File: config.mk
export PLATFORM = asap7
export DESIGN_NAME = calc_gravity_divider
export DESIGN_NICKNAME = d
export VERILOG_FILES = /design/src/rtl/calc_gravity_pkg.sv /design/src/rtl/calc_gravity_divider.sv
export SDC_FILE = /design/constraint.sdc
export NUM_CORES = 1
export LEC_CHECK = 0
export BUFFER_PORTS_ARGS = -buffer_cell BUFx2_ASAP7_75t_R
export CORE_ASPECT_RATIO = 1.1
export CORE_MARGIN = 3
export CORE_UTILIZATION = 50
export CORNER = WC
export CTS_CLUSTER_SIZE = 14
export DETAILED_ROUTE_END_ITERATION = 8
export GPL_TIMING_DRIVEN = 0
export PLACE_DENSITY_LB_ADDON = 0.15
export SLEW_MARGIN = 20
export SYNTH_ARGS = -nofsm -noshare
export SYNTH_HDL_FRONTEND = slang
export SYNTH_SLANG_ARGS = --single-unit
File: constraint.sdc
# times in ps, capacitances in fF
create_clock -name CCLK -period 690 [get_ports CCLK]
set_input_delay 138 -clock CCLK [delete_from_list [all_inputs] [get_ports CCLK]]
set_output_delay 138 -clock CCLK [all_outputs]
set_load 2 [all_outputs]
File: src/rtl/calc_gravity_pkg.sv
// Shared definitions for the centre-of-gravity accumulator and divider blocks:
// divider FSM encodings and the default datapath widths.
package calc_gravity_pkg;

  typedef enum logic [1:0] {
    ST_IDLE = 2'd0,
    ST_DIV  = 2'd1,
    ST_DONE = 2'd2
  } cgd_state_e;

  localparam int unsigned CG_SUM_WIDTH   = 16;
  localparam int unsigned CG_MASS_WIDTH  = 16;
  localparam int unsigned CG_COORD_WIDTH = 10;

endpackage

File: src/rtl/calc_gravity_divider.sv
// Per-axis centre-of-gravity divider: coordinate = floor(weighted / mass) using a
// restoring divider (one quotient bit per clock), result on a valid/ready port.
//
// state   | meaning
// --------+------------------------------------------------------------------
// ST_IDLE | waiting for iSTART; operands latched on the starting edge
// ST_DIV  | one restoring step per cycle; zero divisor skips straight to DONE
// ST_DONE | first cycle registers the result, then holds oVALID until iREADY
module calc_gravity_divider
  import calc_gravity_pkg::*;
#(
  parameter int unsigned SUM_WIDTH   = CG_SUM_WIDTH,
  parameter int unsigned MASS_WIDTH  = CG_MASS_WIDTH,
  parameter int unsigned COORD_WIDTH = CG_COORD_WIDTH
) (
  input  logic                   CCLK,
  input  logic                   RST_N,
  input  logic                   iSTART,
  input  logic [SUM_WIDTH-1:0]   iSUM,
  input  logic [MASS_WIDTH-1:0]  iMASS,
  output logic                   oBUSY,
  output logic                   oVALID,
  input  logic                   iREADY,
  output logic [COORD_WIDTH-1:0] oCOORD,
  output logic                   oZERO,
  output logic                   oOVF
);

  localparam int CNT_W = (SUM_WIDTH > 1) ? $clog2(SUM_WIDTH) : 1;

  cgd_state_e             state_q, state_d;
  logic [SUM_WIDTH-1:0]   dividend_q, dividend_d;
  logic [MASS_WIDTH-1:0]  divisor_q, divisor_d;
  logic [MASS_WIDTH-1:0]  rem_q, rem_d;
  logic [SUM_WIDTH-1:0]   quot_q, quot_d;
  logic [CNT_W-1:0]       cnt_q, cnt_d;
  logic                   busy_q, busy_d;
  logic                   valid_q, valid_d;
  logic [COORD_WIDTH-1:0] coord_q, coord_d;
  logic                   zero_q, zero_d;
  logic                   ovf_q, ovf_d;

  logic [MASS_WIDTH:0]    step_res;
  logic                   quot_ovf;
  logic                   div_by_zero;

  // Restoring step: returns {quotient bit, new remainder}. The trial value is one
  // bit wider than the divisor so the shifted-in remainder never loses its carry;
  // after a successful subtract the remainder is below the divisor again.
  function automatic logic [MASS_WIDTH:0] div_step(
    input logic [MASS_WIDTH-1:0] rem,
    input logic                  bit_in,
    input logic [MASS_WIDTH-1:0] dvs
  );
    logic [MASS_WIDTH:0] trial;
    trial = {rem, bit_in};
    if (trial >= {1'b0, dvs}) begin
      div_step = {1'b1, MASS_WIDTH'(trial - {1'b0, dvs})};
    end else begin
      div_step = {1'b0, trial[MASS_WIDTH-1:0]};
    end
  endfunction

  assign step_res    = div_step(rem_q, dividend_q[SUM_WIDTH-1], divisor_q);
  assign quot_ovf    = |(quot_q >> COORD_WIDTH);
  assign div_by_zero = (divisor_q == '0);

  always_comb begin
    state_d    = state_q;
    dividend_d = dividend_q;
    divisor_d  = divisor_q;
    rem_d      = rem_q;
    quot_d     = quot_q;
    cnt_d      = cnt_q;
    busy_d     = busy_q;
    valid_d    = valid_q;
    coord_d    = coord_q;
    zero_d     = zero_q;
    ovf_d      = ovf_q;

    case (state_q)
      ST_IDLE: begin
        if (iSTART) begin
          dividend_d = iSUM;
          divisor_d  = iMASS;
          rem_d      = '0;
          quot_d     = '0;
          cnt_d      = CNT_W'(SUM_WIDTH - 1);
          busy_d     = 1'b1;
          state_d    = ST_DIV;
        end
      end

      ST_DIV: begin
        if (div_by_zero) begin
          quot_d  = '0;
          state_d = ST_DONE;
        end else begin
          rem_d      = step_res[MASS_WIDTH-1:0];
          quot_d     = {quot_q[SUM_WIDTH-2:0], step_res[MASS_WIDTH]};
          dividend_d = {dividend_q[SUM_WIDTH-2:0], 1'b0};
          cnt_d      = cnt_q - CNT_W'(1);
          if (cnt_q == '0) begin
            state_d = ST_DONE;
          end
        end
      end

      ST_DONE: begin
        // Result flags are registered on the first DONE cycle so they change
        // together with oVALID and then hold until the next result.
        if (!valid_q) begin
          valid_d = 1'b1;
          zero_d  = div_by_zero;
          ovf_d   = quot_ovf && !div_by_zero;
          if (div_by_zero) begin
            coord_d = '0;
          end else if (quot_ovf) begin
            coord_d = '1;
          end else begin
            coord_d = quot_q[COORD_WIDTH-1:0];
          end
        end else if (iREADY) begin
          valid_d = 1'b0;
          busy_d  = 1'b0;
          state_d = ST_IDLE;
        end
      end

      default: begin
        state_d = ST_IDLE;
        busy_d  = 1'b0;
        valid_d = 1'b0;
      end
    endcase
  end

  always_ff @(posedge CCLK or negedge RST_N) begin
    if (!RST_N) begin
      state_q    <= ST_IDLE;
      dividend_q <= '0;
      divisor_q  <= '0;
      rem_q      <= '0;
      quot_q     <= '0;
      cnt_q      <= '0;
      busy_q     <= 1'b0;
      valid_q    <= 1'b0;
      coord_q    <= '0;
      zero_q     <= 1'b0;
      ovf_q      <= 1'b0;
    end else begin
      state_q    <= state_d;
      dividend_q <= dividend_d;
      divisor_q  <= divisor_d;
      rem_q      <= rem_d;
      quot_q     <= quot_d;
      cnt_q      <= cnt_d;
      busy_q     <= busy_d;
      valid_q    <= valid_d;
      coord_q    <= coord_d;
      zero_q     <= zero_d;
      ovf_q      <= ovf_d;
    end
  end

  assign oBUSY  = busy_q;
  assign oVALID = valid_q;
  assign oCOORD = coord_q;
  assign oZERO  = zero_q;
  assign oOVF   = ovf_q;

endmodule

# [Yosys cells after proc, flatten, opt, wreduce, memory -nomap -nowiden]
# Index checks and enable logic that the tools add are counted.
[totals] reg_bits=84 input_bits=36 wordCells=64
[op_classes] n_addsub=2 magnitude_cmp=1 n_eq_ne=7 muxes=27 bitwise_logic=2 reduce_logical=14
[ops] op="one-hot mux 16 bit (2 select lines)" n=3
[ops] op="two-way mux 16 bit" n=5
[ops] op="two-way mux 10 bit" n=2
[ops] op="greater-or-equal comparator 17 x 16 -> 1 bit" n=1
[ops] op="two-way mux 17 bit" n=1
[ops] op="logical NOT 16 bit" n=1
[ops] op="subtractor 16 bit" n=1
[ops] op="two-way mux 2 bit" n=5
[ops] op="two-way mux 4 bit" n=2
[ops] op="!= test 2 bit (second input constant)" n=4
[ops] op="one-hot mux 4 bit (2 select lines)" n=1
[ops] op="AND reduction 4 bit" n=2
[ops] op="one-hot mux 2 bit (3 select lines)" n=1
[ops] op="AND reduction 2 bit" n=3
[ops] op="OR reduction 6 bit" n=1
[ops] op="two-way mux 1 bit" n=5
[ops] op="logical NOT 4 bit" n=1
[ops] op="subtractor 4 x 1 -> 4 bit (second input constant)" n=1
[ops] op="!= test 3 bit (second input constant)" n=1
[ops] op="one-hot mux 1 bit (3 select lines)" n=1
[ops] op="AND reduction 3 bit" n=1
[ops] op="equality test 2 x 1 -> 1 bit (second input constant)" n=1
[ops] op="equality test 2 bit (second input constant)" n=1
[ops] op="logical NOT 2 bit" n=1
[ops] op="6 further kinds" n=7

# [Depth between registers and ports, before layout]
[logic_depth] depth_word=4 mapped_depth=12 mapped_depth_nobuf=11

# [Least setup slack after synthesis]
# Ideal clock, no wire load.
[synth_timing] path_type="flip-flop to flip-flop" from="register divisor_q[0]" to="register rem_q[14]" setup_ps=33.0 arrival_time_ps=552.1 required_ps=657.0 path_slack_ps=104.9 path_stages_with_launch=13 n_path_buf=1 period_less_slack_ps=585.1 path_cell_list="DFFASRHQNx1 -> INVx1 -> AND2x2 -> FAx1 -> MAJx2 -> OA211x2 -> OA211x2 -> OR3x1 -> NAND2x1 -> XNOR2x1 -> AO21x1 -> AO32x1 -> BUFx3"
[synth_between] elab_chain_len=4 word_cells_on_any_way=8 classes_between="add/sub: 1; order compare: 1; eq/ne: 1; mux: 3; reduce/logical: 2"
[synth_rtl] item="start: declaration" line="calc_gravity_divider.sv:33" rtl="logic [MASS_WIDTH-1:0] divisor_q, divisor_d;"
[synth_rtl] item="start signal: assignment" line="calc_gravity_divider.sv:154" rtl="divisor_q <= divisor_d;"
[synth_rtl] item="subtractor 16 bit / greater-or-equal comparator 17 x 16 -> 1 bit (equally long branches)" line="calc_gravity_divider.sv:58, calc_gravity_divider.sv:57"
[synth_rtl] item="two-way mux 17 bit" line="calc_gravity_divider.sv:57" rtl="if (trial >= {1'b0, dvs}) begin"
[synth_rtl] item="two-way mux 16 bit" line="calc_gravity_divider.sv:95" rtl="if (div_by_zero) begin"
[synth_rtl] item="one-hot mux 16 bit (2 select lines)" line="calc_gravity_divider.sv:81" rtl="case (state_q)"
[synth_rtl] item="end signal: assignment" line="calc_gravity_divider.sv:155" rtl="rem_q <= rem_d;"
[synth_rtl] item="end: declaration" line="calc_gravity_divider.sv:34" rtl="logic [MASS_WIDTH-1:0] rem_q, rem_d;"
# Parallel ways exist; a longest one is shown, timed or not. The select of a mux whose other input is x is not followed.
# A chain may end at the register's enable or synchronous reset.

# [Final worst setup path]
# Ends and elaborated chain as after synthesis.

==> reports/qor.txt <==
die height - 18.5 um
Commonest cells post-synth - DFFASRHQNx1 (84), AO21x1 (45), INVx1 (45)
Slew @ Worst Pin - 124 ps
Via Count - 4783
io pins - 50
clk_skew - 7.61 ps
Crit Path Class - reg -> reg
M2 WL - 529 um
top_reg_cell synth - DFFASRHQNx1
vias in the first global route - 4461
Area after DPL - 81.8 sq um
die area - 322 sq um
CTS tree - done
synthesized cell area - 71.3 sq um
vias per inst - 6.69
Leakage - 770 nW
CTS clk-pin slew, worst paths - 43 ps
Max Cap Violations - 0
wire length per cell - 1.92 um
Die Width - 17.4 um
initial drt markers - 73
final worst path period need - 627 ps
diode count - 0
Area contributors post-synth - DFFASRHQNx1 (45%), AO21x1 (5.5%), XNOR2x2 (4.5%)
fmax - 1590 MHz
top cell type's share of synthesized area - 44.7%
period utilization - 90.9%
Final Max Tran Viols - 0
CTS Buffer Depth - 2
final setup TNS - 0 ps
Area Overhead vs Synth - 18.1%
final setup vio count - 0
Hold Path Class - in -> async
Detailed Place HPWL - 1.04 mm
PwrDens - 8920 nW/um^2
post-CTS setup buffers - 0
Root Driver - BUFx4
Critical Path Sink Type - flop
reg2reg setup slack - 63 ps
Post-CTS Hold Fix Bufs - 0
Pre-antenna DRT Iters - 3
WL M4 - 135 um
drt total wl - 1.37 mm
status - complete, no violations
Design Power - 750 uW
number of library cell types mapped by synthesis - 40
Core Area - 138 sq um
post-synthesis async set-or-reset flop share - 100%
max_slew headroom - 61.3%
Clk Latency, worst-skew pair - 97 ps
Arr. time, crit path - 696 ps
post-synth top area cell - DFFASRHQNx1
Port Buf Inserts - 49
CP Max Fanout - 3
post-synthesis sequential area ratio - 44.7%
GRT Resource Usage Total - 5.20%
antenna viol nets, final - 0
Worst setup SP type - flop
top-count cell post-synth - DFFASRHQNx1
Mapped Cells - 475
number of buffers created by CTS - 9
Final GP Congestion - 0.561
Layout fillers - 732
Clock Sinks - 84
first-pass GRT wire length - 2.19 mm
number of synthesized register bits - 84
Worst Hold Margin - 38.3 ps
worst ir drop on vdd - 0.00222 V
row cnt - 45
drt drc - 0
Initial Utilization - 51.7%
Final Hold Viols - 0
DR WL M3 - 643 um
gr ovfl total - 0
Finished Cell Area - 84.2 sq um
syn avg cell area - 0.150 sq um
required time worst endpoint - 758 ps
CTS resizes - 0
layout cell share with drive strength beyond 1 - 35.7%
nets@finish - 657
Warnings, synthesis - 1
largest net degree at the start of global routing - 35
H-Tree Depth - 3
final core utilization - 61.1%
unrepaired setup endpoints after global routing - false
[area by class of cell]
| type | count | area [sq um] | area share, % |
|---|---|---|---|
| buffer | 27 | 2.29 | 2.72 |
| clock buffer | 10 | 1.09 | 1.30 |
| clock inverter | 6 | 1.28 | 1.52 |
| inverter | 48 | 2.14 | 2.55 |
| multi-input combinational | 315 | 35.0 | 41.5 |
| sequential | 84 | 31.8 | 37.8 |
| tap | 90 | 2.62 | 3.12 |
| tie | 84 | 3.67 | 4.37 |
| timing repair buffer | 51 | 4.26 | 5.06 |
[sequential cells by signal, summed over array words and instances (netlist names), 2 cells and up]
signal / cells
cnt_q: 4
rem_q: 16
divisor_q: 16
quot_q: 16
state_q: 2
dividend_q: 16
oCOORD: 10
[per-layer routing]
layer  part of all wire (%)  up-vias  global-route usage, %
M7                        0        -                      0
M5                      4.5        0                   2.20
M2                       39     2727                   11.6
M3                       47      218                   9.60
M1                        -     1801                      -
M6                        0        0                      0
M4                      9.9       37                   2.19
[cell usage in the layout, fill, tap and decap left out, types with 2 or more instances in the layout]
cell,n
BUFx8,2
AND2x2,32
AND4x1,3
INVx1,45
AND3x1,10
NAND2x1,35
AO22x2,8
XNOR2x1,11
DFFASRHQNx1,84
OR2x4,2
OR3x1,8
AO21x1,45
BUFx2,65
AO32x1,4
OAI21x1,6
BUFx16f,2
XOR2x2,4
NOR2x1,19
NAND3x1,2
AOI21x1,15
TIEHIx1,84
CKINVDCx5p33,2
MAJx2,7
OA211x2,22
OR2x2,5
XNOR2x2,20
OA21x2,19
INVx2,3
OAI22x1,15
AND4x2,2
BUFx4,9
BUFx3,7
AO22x1,13
[power by group]
| part | switching (mW) | internal (mW) |
|---|---|---|
| clock | 0.0439 | 0.0273 |
| sequential | 0.0451 | 0.173 |
| combinational | 0.210 | 0.251 |
[worst max-delay path, stage by stage (launching register included)]
cell	delay, ps
DFFASRHQNx1	112
INVx1	33
AND2x2	39
FAx1	36
MAJx2	56
OA211x2	55
OA211x2	58
OR3x1	50
NAND2x1	23
XNOR2x1	39
AO21x1	34
AO32x1	36
BUFx3	25
[per-stage QoR]
step           worst slack (ps)  cells
6_report                   62.6    715
5_1_grt                    41.5    715
4_1_cts                    64.5    715
3_5_place_dp               76.8    699
3_3_place_gp               78.0    697
2_1_floorplan               105    558
[kinds of logic (layout without fill, tap and decap cells)]
group | Yosys count | after routing | synth area share, %
xor gates and xnor gates | 35 | 35 | 8.10
adders and majority gates | 8 | 8 | 1.57
AOI/OAI and AO/OA | 152 | 152 | 24.2
buffers and inverters | 75 | 142 | 6.22
other | 1 | 84 | 0.0614
and+or+nand+nor | 120 | 120 | 15.2
DFF | 84 | 84 | 44.7
[final timing paths]
check / startpoint / end / cells after the start
worst max-delay path: divisor_q[0] / rem_q[14] / 12
worst min-delay path: RST_N / rem_q[4] / 1
worst max register to register: divisor_q[0] / rem_q[14] / 12
worst min register to register: dividend_q[10] / dividend_q[10] / 1
max in group asynchronous: RST_N / dividend_q[3] / 3
min in group CCLK: iMASS[14] / divisor_q[14] / 2
No activity file was read; power rests on OpenSTA's default activity.
